File: src/rtl/microwire_seq.sv
// Microwire (93xx serial EEPROM) frame sequencer: one command handshake runs a
// full CS/SK/DI frame, samples DO, and polls ready after self-timed cycles.
module microwire_seq #(
  parameter int unsigned ADDR_W      = 6,
  parameter int unsigned DATA_W      = 16,
  parameter int unsigned CLK_DIV     = 2,
  parameter int unsigned TIMEOUT_CYC = 20000
) (
  input  logic              clk,
  input  logic              rst,
  input  logic              cmd_valid,
  output logic              cmd_ready,
  input  logic [1:0]        cmd_op,
  input  logic [ADDR_W-1:0] cmd_addr,
  input  logic [DATA_W-1:0] cmd_wdata,
  output logic              rsp_valid,
  output logic [DATA_W-1:0] rsp_rdata,
  output logic              rsp_err,
  output logic              ee_cs,
  output logic              ee_sk,
  output logic              ee_di,
  input  logic              ee_do
);

  localparam int unsigned FRAME_W = 3 + ADDR_W + DATA_W;
  localparam int unsigned SR_W    = FRAME_W - 1;
  localparam int unsigned BIT_W   = $clog2(FRAME_W + 1);
  localparam int unsigned PH_W    = $clog2(2 * CLK_DIV + 1);
  localparam int unsigned TO_W    = $clog2(TIMEOUT_CYC + 1);

  localparam logic [BIT_W-1:0] LAST_ADDR = BIT_W'(2 + ADDR_W);
  localparam logic [BIT_W-1:0] LAST_FULL = BIT_W'(FRAME_W - 1);
  localparam logic [PH_W-1:0]  PH_LAST   = PH_W'(2 * CLK_DIV - 1);
  localparam logic [PH_W-1:0]  PH_HI     = PH_W'(CLK_DIV);
  localparam logic [TO_W-1:0]  TO_LAST   = TO_W'(TIMEOUT_CYC - 1);

  localparam logic [1:0] OP_EXT   = 2'b00;
  localparam logic [1:0] OP_WRITE = 2'b01;
  localparam logic [1:0] OP_READ  = 2'b10;
  localparam logic [1:0] OP_ERASE = 2'b11;

  typedef enum logic [2:0] {
    S_IDLE, S_SHIFT_OUT, S_SHIFT_IN, S_CS_GAP, S_POLL, S_DONE
  } state_t;

  state_t            state_q, state_d;
  logic [PH_W-1:0]   phase_q, phase_d;
  logic [BIT_W-1:0]  bit_q, bit_d;
  logic [BIT_W-1:0]  last_q, last_d;
  logic [SR_W-1:0]   sr_q, sr_d;
  logic [TO_W-1:0]   tcnt_q, tcnt_d;
  logic              is_read_q, is_read_d;
  logic              do_poll_q, do_poll_d;
  logic              err_q, err_d;
  logic              armed_q, armed_d;
  logic              cmd_ready_q, cmd_ready_d;
  logic              rsp_valid_q, rsp_valid_d;
  logic [DATA_W-1:0] rsp_rdata_q, rsp_rdata_d;
  logic              rsp_err_q, rsp_err_d;
  logic              cs_q, cs_d;
  logic              sk_q, sk_d;
  logic              di_q, di_d;

  // Remaining outgoing bits move up; DO samples enter at the bottom.
  logic [SR_W-1:0] sr_sh;
  assign sr_sh = {sr_q[SR_W-2:0], ee_do};

  // Command decode used at accept time.
  logic [1:0] ext_sel;
  logic       is_wral, is_eral, has_wdata;
  assign ext_sel   = cmd_addr[ADDR_W-1 -: 2];
  assign is_wral   = (cmd_op == OP_EXT) && (ext_sel == 2'b01);
  assign is_eral   = (cmd_op == OP_EXT) && (ext_sel == 2'b10);
  assign has_wdata = (cmd_op == OP_WRITE) || is_wral;

  always_ff @(posedge clk) begin
    if (rst) begin
      state_q     <= S_IDLE;
      phase_q     <= '0;
      bit_q       <= '0;
      last_q      <= '0;
      sr_q        <= '0;
      tcnt_q      <= '0;
      is_read_q   <= 1'b0;
      do_poll_q   <= 1'b0;
      err_q       <= 1'b0;
      armed_q     <= 1'b0;
      cmd_ready_q <= 1'b1;
      rsp_valid_q <= 1'b0;
      rsp_rdata_q <= '0;
      rsp_err_q   <= 1'b0;
      cs_q        <= 1'b0;
      sk_q        <= 1'b0;
      di_q        <= 1'b0;
    end else begin
      state_q     <= state_d;
      phase_q     <= phase_d;
      bit_q       <= bit_d;
      last_q      <= last_d;
      sr_q        <= sr_d;
      tcnt_q      <= tcnt_d;
      is_read_q   <= is_read_d;
      do_poll_q   <= do_poll_d;
      err_q       <= err_d;
      armed_q     <= armed_d;
      cmd_ready_q <= cmd_ready_d;
      rsp_valid_q <= rsp_valid_d;
      rsp_rdata_q <= rsp_rdata_d;
      rsp_err_q   <= rsp_err_d;
      cs_q        <= cs_d;
      sk_q        <= sk_d;
      di_q        <= di_d;
    end
  end

  always_comb begin
    state_d     = state_q;
    phase_d     = phase_q;
    bit_d       = bit_q;
    last_d      = last_q;
    sr_d        = sr_q;
    tcnt_d      = tcnt_q;
    is_read_d   = is_read_q;
    do_poll_d   = do_poll_q;
    err_d       = err_q;
    armed_d     = armed_q;
    cmd_ready_d = cmd_ready_q;
    rsp_valid_d = 1'b0;
    rsp_rdata_d = rsp_rdata_q;
    rsp_err_d   = 1'b0;
    cs_d        = cs_q;
    sk_d        = sk_q;
    di_d        = di_q;

    case (state_q)
      S_IDLE: begin
        if (cmd_valid) begin
          state_d     = S_SHIFT_OUT;
          phase_d     = '0;
          bit_d       = '0;
          last_d      = (has_wdata || cmd_op == OP_READ) ? LAST_FULL : LAST_ADDR;
          sr_d        = {cmd_op, cmd_addr, has_wdata ? cmd_wdata : DATA_W'(0)};
          is_read_d   = (cmd_op == OP_READ);
          do_poll_d   = has_wdata || is_eral || (cmd_op == OP_ERASE);
          err_d       = 1'b0;
          cmd_ready_d = 1'b0;
          cs_d        = 1'b1;
          sk_d        = 1'b0;
          di_d        = 1'b1;
        end
      end

      S_SHIFT_OUT, S_SHIFT_IN: begin
        if (phase_q == PH_LAST) begin
          sr_d    = sr_sh;
          phase_d = '0;
          sk_d    = 1'b0;
          if (bit_q == last_q) begin
            cs_d = 1'b0;
            di_d = 1'b0;
            if (do_poll_q) begin
              state_d = S_CS_GAP;
            end else begin
              state_d     = S_DONE;
              rsp_valid_d = 1'b1;
              rsp_err_d   = err_q;
              if (is_read_q) rsp_rdata_d = sr_sh[DATA_W-1:0];
            end
          end else begin
            bit_d = bit_q + BIT_W'(1);
            di_d  = sr_q[SR_W-1];
            // The dummy 0 from the EEPROM arrives on the last address bit.
            if (is_read_q && bit_q == LAST_ADDR) begin
              state_d = S_SHIFT_IN;
              if (ee_do) err_d = 1'b1;
            end
          end
        end else begin
          phase_d = phase_q + PH_W'(1);
          sk_d    = (phase_q + PH_W'(1)) >= PH_HI;
        end
      end

      S_CS_GAP: begin
        if (phase_q == PH_LAST) begin
          state_d = S_POLL;
          cs_d    = 1'b1;
          armed_d = 1'b0;
          tcnt_d  = '0;
        end else begin
          phase_d = phase_q + PH_W'(1);
        end
      end

      S_POLL: begin
        // First CS-high cycle is not sampled; DO needs a cycle to reflect busy.
        if (!armed_q) begin
          armed_d = 1'b1;
        end else if (ee_do || tcnt_q == TO_LAST) begin
          state_d     = S_DONE;
          cs_d        = 1'b0;
          rsp_valid_d = 1'b1;
          rsp_err_d   = !ee_do;
        end else begin
          tcnt_d = tcnt_q + TO_W'(1);
        end
      end

      S_DONE: begin
        state_d     = S_IDLE;
        cmd_ready_d = 1'b1;
      end

      default: begin
        state_d     = S_IDLE;
        cmd_ready_d = 1'b1;
        cs_d        = 1'b0;
        sk_d        = 1'b0;
        di_d        = 1'b0;
      end
    endcase
  end

  assign cmd_ready = cmd_ready_q;
  assign rsp_valid = rsp_valid_q;
  assign rsp_rdata = rsp_rdata_q;
  assign rsp_err   = rsp_err_q;
  assign ee_cs     = cs_q;
  assign ee_sk     = sk_q;
  assign ee_di     = di_q;

endmodule

File: config.mk
export PLATFORM = ihp-sg13g2
export DESIGN_NAME = microwire_seq
export DESIGN_NICKNAME = d
export VERILOG_FILES = /design/src/rtl/microwire_seq.sv
export SDC_FILE = /design/constraint.sdc
export NUM_CORES = 1
export LEC_CHECK = 0
export BUFFER_PORTS_ARGS = -buffer_cell sg13g2_buf_4
export CAP_MARGIN = 40
export CORE_UTILIZATION = 45
export DETAILED_ROUTE_END_ITERATION = 6
export PLACE_DENSITY = 0.74
export SYNTH_ARGS = -nofsm -noshare
export SYNTH_HDL_FRONTEND = slang
export SYNTH_SLANG_ARGS = --single-unit
export TNS_END_PERCENT = 10
File: constraint.sdc
create_clock -name clk -period 1.6 [get_ports clk]
set_input_delay 0.32 -clock clk [delete_from_list [all_inputs] [get_ports clk]]
set_output_delay 0.32 -clock clk [all_outputs]
set_load 0.005 [all_outputs]
==> results.md, run 1 <==
* Clock tree buffer depth at 2
* Cell Rows at 34
* Worst path max stage delay at 0.23 ns
* H-tree levels at 4
* Number of port buffers at 49
* Drc violations at 0
* Cts repair resizes at 0
* Placed insts at 617
* Root Buffer: buf_4
* Ys Warns at 1
* Num CTS Buffers at 17
* Max_cap viols at 0
* P_leak at between 500 and 600 nW
* Routed vias at about 3800
* RSZ-0062 raised after global routing: no
* Final-stage net count at around 660
* Reg-to-reg slack, setup at 0.14 ns
* Clock latency on the worst-skew pair at roughly 0.33 ns
* Initial antenna violation count at 0
* Post-Route Skew at 0.004745 ns
* Most frequent cells in the layout: dfrbpq_1 (78), tiehi (78), nor2_1 (56)
* Vias in the first global route at approximately 3900
* Critical path arrival at between 1.5 and 2 ns
* CP max stage cell: nand4_1
* First DRT Iteration DRCs at around 260
* Setup bufs post-CTS at 0
* Core area at 0.01709 mm^2
* First-pass detailed-route iteration total at 4
* Post-CTS Hold Buffers at 0
* ANT cells at 0
* Die H at around 170 um
* Sw Share at ~28%
* Grt total ovfl at 0
* Largest fanout on the critical path at 7
* Share of post-route cells with drive strength above 1 at between 10 and 15%
* CTS tree: built
* Normalized max-slew margin at 86.89%
* Seq cells post-synth at between 70 and 80
* Seq/Total Area, Yosys at 47.82%
* Setup total negative slack at 0 ns
* Fin. max-slew vios at 0
* Fmax at a little under 0.7 GHz
* Comb pwr share at 28.8%
* CP Launch Type: register
* Starting Density at a little under half
* Worst Setup Path Type: register to register
* Tmin final at ~1.5 ns
* First-pass GRT wire length at ~24 mm
* Violated checks: max-fanout violations
* Clock transition at the registers of the reported paths at about 0.030 ns
* Endpoints failing hold at 0
* Area grow syn2layout at 19.94%
* Synthesized cell area at 0.007991 mm^2
* PD cells at approximately 660 mW/mm^2
* Worst path cell trace: or3_1 -> nor4_2 -> nand4_1 -> buf_1 -> mux2_1 -> and2_1
* Crit share post-route at between 90% and 100%
* Vias/cell at about 6
* Layout fillers at roughly 920
* Psw at ~1.8 mW
* CP Capture Type: register
* Sink Count at 78
* Sequential share of power at between 50% and 60%
* Per-cell routed wire length at 23.03 um
* Tapcells at 0
* Netlist cell types at 32
* Pin count of the biggest net entering global routing at 17
* WL final at 14.65 mm
* Data required, critical path at between 1.5 and 2 ns
* Slew @ Worst Pin at between 0.3 and 0.4 ns
* Max-fanout violation count at 1
* Most used DFF post-synth: dfrbpq_1
* Gpl congestion at roughly 0.48
* Total global-route track usage at around 7.3%
* Boundary pin count at 50
* Maximum vdd drop at 10.40 mV
* Status: finished with violations
* Die Wd at ~170 um
* Power Internal at 4.543 mW
* Final Setup Violations at 0
* Clock share of power at 20.0%
* Layout Cells excl Fill at 636
* Post-Synthesis Cells at slightly below 500
* Worst Hold Class: primary input to register
* Die area at about 0.028 mm^2
* Post-route ant nets at 0
* DP HPWL at between 10 and 15 mm
* Mean Syn Cell Area at 16.31 um^2
[critical path: cells and delay by family (launching register included)]
kind	cells	cell delay (ns)
buffers and inverters	1	0.22
multiplexers	1	0.18
flip-flops	1	0.22
AND/OR/NAND/NOR	4	0.73
[cells by family (layout without fill, tap and decap cells)]
group	count (synthesis)	count (layout)	share of synthesized area [%]
xor gates and xnor gates	8	8	1.453
other	1	78	0.09083
DFF	78	78	47.82
AOI/OAI and AO/OA	97	97	13.24
buffers and inverters	64	133	6.903
muxes	28	28	6.358
and+or+nand+nor	214	214	24.14
[worst paths after layout]
check / startpoint / to / depth (start not counted)
worst max register to register: bit_q[0] / rsp_rdata[11] / 6
worst min-delay path: rst / state_q[2] / 2
worst min register to register: err_q / err_q / 2
worst max-delay path: bit_q[0] / rsp_rdata[11] / 6
[power by group through the flow]
stage          logic (mW)  registers (mW)  clock network (mW)
3_3_place_gp         1.73            3.25                   0
6_report             1.82            3.24                1.26
2_1_floorplan        1.43            3.19                   0
4_1_cts              1.81            3.24                1.30
5_1_grt              2.05            3.27                1.37
3_5_place_dp         1.79            3.26                   0
[per-stage QoR]
stage               setup slack [ns]  total power, mW  hold WS, ns  cell area (um^2)  utilization (%)
floorplan                     0.3683            4.619       0.2684              8549                -
global placement              0.2046            4.984       0.2872              9181            53.73
detailed placement            0.1585            5.059       0.2941              9181            53.73
CTS                           0.1439            6.340       0.1508              9584            56.08
global route                0.008610            6.691       0.1465              9584            56.08
finish                        0.1382            6.321       0.1632              9584            56.08
[cell usage after synthesis, drive strengths merged, types with 16 or more instances]
cell type	instances	area share [%]
dfrbpq	78	48
nand2	26	2.4
nor4	16	2.3
nor3	41	4.8
o21ai	36	4.1
a21o	16	2.5
nor2	56	5.1
and2	19	2.2
mux2	28	6.4
a221oi	20	3.6
a21oi	22	2.6
inv	18	1.2
buf	46	5.7
[flip-flops by register name (all words and copies together) (netlist names)]
signal / cells
sr_q: 24
rsp_rdata: 16
tcnt_q: 15
bit_q: 5
phase_q: 3
state_q: 3
last_q: 2
armed_q: 1
cmd_ready: 1
do_poll_q: 1
ee_cs: 1
ee_di: 1
ee_sk: 1
err_q: 1
is_read_q: 1
rsp_err: 1
rsp_valid: 1
[layout make-up]
type / count / area [um^2] / share of cell area (%)
sequential: 78 / 3821 / 39.87
multi-input combinational: 347 / 3611 / 37.68
timing repair buffer: 96 / 1085 / 11.32
tie: 78 / 566.1 / 5.907
clock buffer: 17 / 391.9 / 4.089
inverter: 18 / 97.98 / 1.022
clock inverter: 2 / 10.89 / 0.1136
[routing by layer]
| layer | vias to the layer above | track usage (%) | routed length, um |
|---|---|---|---|
| Metal5 | - | 0 | 0 |
| Metal4 | 0 | 0.09635 | 547 |
| Metal3 | 108 | 11.04 | 6383 |
| Metal2 | 1727 | 18.77 | 7716 |
| Metal1 | 2005 | - | - |
Note: power is estimated with default switching activity, not from simulation.
==> run 2: changes to the inputs <==
--- a/config.mk
+++ b/config.mk
@@ -7,6 +7,8 @@
 export LEC_CHECK = 0
 export BUFFER_PORTS_ARGS = -buffer_cell sg13g2_buf_4
 export CAP_MARGIN = 40
+export CORE_ASPECT_RATIO = 1.25
+export CORE_MARGIN = 20
 export CORE_UTILIZATION = 45
 export DETAILED_ROUTE_END_ITERATION = 6
 export PLACE_DENSITY = 0.74
==> run 2 against run 1 <==
Critical path depth is the same. The flow still finishes with violations (max-fanout violations). Via count is 2.2% higher. Power increased by 14%. Setup slack improved by 0.0065 ns. Clock skew up 0.0030 ns. Highest routed layer unchanged.
==> results.md, run 2 (synthesis gave the netlist of run 1 again) <==
* Setup WS post-layout at 0.1447 ns (+0.006485 ns)
* Crit path top cell by count: a221oi_1
* RSZ-0062 raised after global routing: yes
* Area grow syn2layout at 24.80%
* Worst Setup Path Type: register to register
* Worst r2r dst: state_q[0]
* CTS tree: built
* Endpoints failing hold at 0 (unchanged)
* Sequential share of power at 45.1% (-6.1 points)
* First-pass GRT wire length at 24.13 mm (-0.80%)
* Setup total negative slack at 0 ns (unchanged)
* Worst path bufs/invs at 1 (unchanged)
* Tot Pwr at 7.196 mW (+14%)
* Placed insts at 620 (+0.49%)
* Clock tree buffer depth at 2 (unchanged)
* Setup bufs post-CTS at 0 (unchanged)
* Most frequent cells in the layout: dfrbpq_1 (78), tiehi (78), nor2_1 (56)
* Layout Cells excl Fill at 643 (+1.1%)
* Num CTS Buffers at 17 (unchanged)
* Sw Share at 26.23% (-1.9 points)
* Psw at 1.887 mW (+6.1%)
* Crit share post-route at 90.96% (-0.41 points)
* Clock share of power at 29.4% (+9.4 points)
* DP HPWL at 11.82 mm (+1.9%)
* H-tree levels at 4 (unchanged)
* Comb pwr share at 25.5% (-3.3 points)
* Hold-critical path depth at 2 (unchanged)
* Initial antenna violation count at 0 (unchanged)
* Starting Density at 46.92% (+0.16 points)
* Critical path arrival at 1.60 ns (-0.08 ns)
* Total global-route track usage at 6.916% (-0.34 points)
* Drc violations at 0 (unchanged)
* Boundary pin count at 50 (unchanged)
* Clock transition at the registers of the reported paths at 0.03 ns (about the same)
* Maximum vdd drop at 15.43 mV (+48%)
* Largest Register: sr_q
* CP Capture Type: register
* WL final at 15.14 mm (+3.4%)
* Vias in the first global route at 3813 (-1.7%)
* Die Wd at 159.2 um (-5.4%)
* Core area at 0.01703 mm^2 (-0.34%)
* Cell Rows at 38 (+12%)
* Power Internal at 5.308 mW (+17%)
* Worst path cell trace: nand3b_1 -> buf_1 -> a221oi_1 -> nand2b_1 -> nand3_1 -> a221oi_1
* Status: finished with violations
* Grt total ovfl at 0 (unchanged)
* Pin count of the biggest net entering global routing at 17 (unchanged)
* Max_cap viols at 0 (unchanged)
* Per-cell routed wire length at 23.54 um (+2.2%)
* Data required, critical path at 1.74 ns (-0.07 ns)
* Max-fanout violation count at 1 (unchanged)
* Fmax at 0.6872 GHz (+0.45%)
* ANT cells at 0 (unchanged)
* Share of post-route cells with drive strength above 1 at 11.51% (+0.19 points)
* Violated checks: max-fanout violations
* Largest fanout on the critical path at 7 (unchanged)
* Worst Hold Class: primary input to register
* Fin. max-slew vios at 0 (unchanged)
* Reg-to-reg slack, setup at 0.14 ns (about the same)
* Tapcells at 0 (unchanged)
* CP max stage cell: dfrbpq_1
* Largest register FFs at 24 (unchanged)
* Worst path max stage delay at 0.25 ns (+0.02 ns)
* CP Launch Type: register
* Clock latency on the worst-skew pair at 0.29 ns (-0.04 ns)
* Final-stage net count at 671 (+1.1%)
* Die H at 189.0 um (+12%)
* Core Util, Final at 58.56% (+2.5 points)
* CP top delay family: simple AND/OR/NAND/NOR gates
* Crit path depth at 6 (unchanged)
* Tmin final at 1.455 ns (-0.006485 ns)
* Vias/cell at 6.106 (+1.1%)
* Place WS at 0.09044 ns (-0.06809 ns)
* Hold Path Sink: is_read_q
* Sink Count at 78 (unchanged)
* Final Setup Violations at 0 (unchanged)
* Slew @ Worst Pin at 0.3334 ns (+0.004770 ns)
* Worst r2r src: phase_q[0]
* R2R depth at 6 (unchanged)
* First-pass detailed-route iteration total at 5 (+1)
* PD cells at 721.6 mW/mm^2 (+9.4%)
* Number of port buffers at 49 (unchanged)
* Post-CTS Hold Buffers at 0 (unchanged)
* Metal2 Routed Length at 8.612 mm (+12%)
* Metal4 Routed Length at 772 um (+41%)
* Hold Path Origin: rst
* Routed vias at 3926 (+2.2%)
* Post-Route Skew at 0.007710 ns (+0.002965 ns)
* P_leak at 507.5 nW (-2.8%)
* Cts repair resizes at 0 (unchanged)
* First DRT Iteration DRCs at 295 (+13%)
* Routed wl Metal3 at 5.753 mm (-9.9%)
* Gpl congestion at 0.5217 (+7.8%)
* Die area at 0.03008 mm^2 (+6.3%)
* Post-route ant nets at 0 (unchanged)
* Root Buffer: buf_8
* Normalized max-slew margin at 86.70% (-0.19 points)
[run 2: worst reg2reg max path: stages (launching register included)]
cell and delay, ns:
dfrbpq_1 0.25, nand3b_1 0.24, buf_1 0.15, a221oi_1 0.23, nand2b_1 0.15, nand3_1 0.10, a221oi_1 0.18
[run 2: metal layers]
| layer | GRT usage (%) | share of wire (%) | vias up |
|---|---|---|---|
| Metal1 | - | - | 2034 |
| Metal2 | 19.68 | 57 | 1754 |
| Metal3 | 9.185 | 38 | 138 |
| Metal4 | 0.1206 | 5.1 | 0 |
| Metal5 | 0 | 0 | - |
[run 2: worst max path at each step]
stage | from | end
final | phase_q[0] | state_q[0]
after global routing | phase_q[0] | sr_q[20]
after CTS | tcnt_q[8] | tcnt_q[8]
after global placement | tcnt_q[8] | tcnt_q[8]
after detailed placement | tcnt_q[8] | tcnt_q[6]
after floorplan | bit_q[0] | rsp_rdata[10]
[run 2: cell type report]
type / count / area, um^2
Clock buffer: 17 / 749.3
Clock inverter: 2 / 10.89
Fill cell: 886 / 7058
Inverter: 18 / 97.98
Multi-Input combinational cell: 347 / 3611
Sequential cell: 78 / 3821
Tie cell: 78 / 566.1
Timing Repair Buffer: 103 / 1116
[run 2: through the flow]
stage | area [um^2] | hold WS (ns)
2_1_floorplan | 8549 | 0.2684
3_3_place_gp | 9183 | 0.2894
3_5_place_dp | 9183 | 0.2923
4_1_cts | 9943 | 0.1900
5_1_grt | 9972 | 0.1951
6_report | 9972 | 0.2028
[run 2: power by group through the flow]
stage,sequential (mW),combinational [mW],clock [mW]
after floorplan,3.19,1.43,0
after global placement,3.26,1.76,0
after detailed placement,3.27,1.81,0
after CTS,3.25,1.83,2.15
after global routing,3.27,2.05,2.22
final,3.25,1.83,2.12
==> run 3: changes to the inputs <==
--- a/config.mk
+++ b/config.mk
@@ -5,6 +5,7 @@
 export SDC_FILE = /design/constraint.sdc
 export NUM_CORES = 1
 export LEC_CHECK = 0
+export ABC_CLOCK_PERIOD_IN_PS = 1600
 export BUFFER_PORTS_ARGS = -buffer_cell sg13g2_buf_4
 export CAP_MARGIN = 40
 export CORE_ASPECT_RATIO = 1.25
==> constraint.sdc (replaced) <==
create_clock -name clk -period 1.6 [get_ports clk]
set_input_delay 0.48 -clock clk [delete_from_list [all_inputs] [get_ports clk]]
set_output_delay 0.48 -clock clk [all_outputs]
set_load 0.005 [all_outputs]
==> run 3 against run 2 <==
The run still ends with max-fanout violations unresolved. Non-clock buffer count grew 1. Via count increased by 0.51%. Global-route usage is 0.11 points higher.
==> results.md, run 3 (synthesis gave the netlist of run 1 again) <==
* Reg-to-reg slack, setup at 0.14 ns (about the same)
* Power Internal at 5.341 mW (+0.62%)
* Comb pwr share at 25.9% (+0.4 points)
* Hold-critical path depth at 2 (unchanged)
* Metal2 track demand over resource at 20.07% (+0.39 points)
* Total global-route track usage at 7.027% (+0.11 points)
* Clock share of power at 29.2% (-0.2 points)
* Setup WS post-layout at 0.1359 ns (-0.008764 ns)
* Worst r2r src: phase_q[0]
* Pin count of the biggest net entering global routing at 17 (unchanged)
* Root Buffer: buf_8
* CP max stage cell: nand3b_1
* Boundary pin count at 50 (unchanged)
* Crit path top cell by count: o21ai_1
* Clock latency on the worst-skew pair at 0.29 ns (about the same)
* Final Setup Violations at 0 (unchanged)
* Sequential share of power at 44.9% (-0.2 points)
* Setup bufs post-CTS at 0 (unchanged)
* Final-stage net count at 672 (+0.15%)
* Crit share post-route at 91.50% (+0.55 points)
* CP Capture Type: register
* Cts repair resizes at 0 (unchanged)
* First-pass detailed-route iteration total at 4 (-1)
* Place WS at 0.1270 ns (+0.03660 ns)
* Initial antenna violation count at 0 (unchanged)
* Fin Hold WS at 0.3077 ns (+0.1049 ns)
* Cell Rows at 38 (unchanged)
* Most frequent cells in the layout: dfrbpq_1 (78), tiehi (78), nor2_1 (56)
* Layout fillers at 862 (-2.7%)
* CP Launch Type: register
* Violated checks: max-fanout violations
* Psw at 1.898 mW (+0.57%)
* Metal3 Usage GRT at 9.357% (+0.17 points)
* Vias in the first global route at 3774 (-1.0%)
* P_leak at 511.5 nW (+0.79%)
* R2R depth at 6 (unchanged)
* Placed insts at 625 (+0.81%)
* Endpoints failing hold at 0 (unchanged)
* Grt total ovfl at 0 (unchanged)
* Sequential cell area at 0.003821 mm^2 (unchanged)
* Starting Density at 46.92% (unchanged)
* Post-Route Skew at 0.01003 ns (+0.002319 ns)
* Global routing's busiest layer: Metal2
* Drc violations at 0 (unchanged)
* Die H at 189.0 um (unchanged)
* Routed vias at 3946 (+0.51%)
* Fin. max-slew vios at 0 (unchanged)
* Area grow syn2layout at 25.02%
* Clock tree buffer depth at 2 (unchanged)
* ANT cells at 0 (unchanged)
* Largest register FFs at 24 (unchanged)
* Slew @ Worst Pin at 0.3186 ns (-0.01477 ns)
* Status: finished with violations
* Max-fanout violation count at 1 (unchanged)
* WL final at 15.37 mm (+1.5%)
* Gpl congestion at 0.5227 (+0.19%)
* Tmin final at 1.464 ns (+0.008764 ns)
* First DRT Iteration DRCs at 287 (-2.7%)
* Critical path arrival at 1.64 ns (+0.04 ns)
* Normalized max-slew margin at 87.29% (+0.59 points)
* Fmax at 0.6830 GHz (-0.60%)
* Post-route ant nets at 0 (unchanged)
* Largest Register: sr_q
* Vias/cell at 6.127 (+0.35%)
* First-pass GRT wire length at 24.52 mm (+1.6%)
* Metal4 Track Usage GR at 0.01508% (-0.11 points)
* Layout Cells excl Fill at 644 (+0.16%)
* Area of the multi-input gates at 0.003611 mm^2 (unchanged)
* Sink Count at 78 (unchanged)
* Clock transition at the registers of the reported paths at 0.03 ns (about the same)
* Data required, critical path at 1.77 ns (+0.03 ns)
* Hold Path Origin: phase_q[2]
* Die Wd at 159.2 um (unchanged)
* H-tree levels at 4 (unchanged)
* Hold Path Sink: phase_q[2]
* Worst Setup Path Type: register to register
* Share of post-route cells with drive strength above 1 at 11.49% (-0.018 points)
* Worst Hold Class: register to register
* RSZ-0062 raised after global routing: no
* Core area at 0.01703 mm^2 (unchanged)
* Number of port buffers at 49 (unchanged)
* Largest fanout on the critical path at 8 (+1)
* PD cells at 724.6 mW/mm^2 (+0.42%)
* Num CTS Buffers at 17 (unchanged)
* Setup total negative slack at 0 ns (unchanged)
* Die area at 0.03008 mm^2 (unchanged)
* CTS tree: built
* Worst path cell trace: nand3b_1 -> nand2b_1 -> o21ai_1 -> buf_1 -> o21ai_1 -> a21o_1
* DP HPWL at 11.98 mm (+1.4%)
* Maximum vdd drop at 9.060 mV (-41%)
* Post-CTS Hold Buffers at 0 (unchanged)
* Per-cell routed wire length at 23.86 um (+1.4%)
* Tapcells at 0 (unchanged)
* Worst path max stage delay at 0.25 ns (about the same)
* Sw Share at 26.22% (about the same)
* Max_cap viols at 0 (unchanged)
* Worst r2r dst: tcnt_q[1]
* Core Util, Final at 58.66% (+0.11 points)
run 3: power by group through the flow:
stage               Sequential (mW)  Combinational [mW]  Clock [mW]
floorplan                      3.19                1.43           0
global placement               3.26                1.78           0
detailed placement             3.27                1.84           0
CTS                            3.25                1.85        2.15
global route                   3.27                2.08        2.22
finish                         3.25                1.88        2.11
run 3: how the worst max path moves through the flow:
stage | start | end | slack, ns
after global routing | phase_q[0] | tcnt_q[1] | 0.04
after global placement | ee_do | tcnt_q[12] | 0.19
after floorplan | rst | tcnt_q[9] | 0.29
final | phase_q[0] | tcnt_q[1] | 0.14
after CTS | phase_q[0] | tcnt_q[1] | 0.17
after detailed placement | ee_do | tcnt_q[7] | 0.13
run 3: layer usage:
metal   vias to the layer above  wire length (um)
Metal4                        0               734
Metal2                     1781              8727
Metal1                     2032                 -
Metal5                        -                 0
Metal3                      133              5906
run 3: cell type report:
cell class | count | area share [%]
clock inverters | 2 | 0.1090
inverters | 18 | 0.9807
clock buffers | 17 | 7.501
flip-flops and latches | 78 | 38.25
multi-input cells | 347 | 36.14
repair buffers | 104 | 11.35
tie cells | 78 | 5.667
run 3: worst max-delay path, delay by kind of cell, from the launching register on:
kind            cells  cell delay (ns)
simple gates        2             0.45
compound gates      3             0.43
flops               1             0.24
buf+inv             1             0.23
run 3: metrics by stage:
step                instance area [um^2]  power [mW]
floorplan                           8549       4.619
global placement                    9230       5.041
detailed placement                  9230       5.110
CTS                                 9990       7.248
global route                        9990       7.573
finish                              9990       7.239
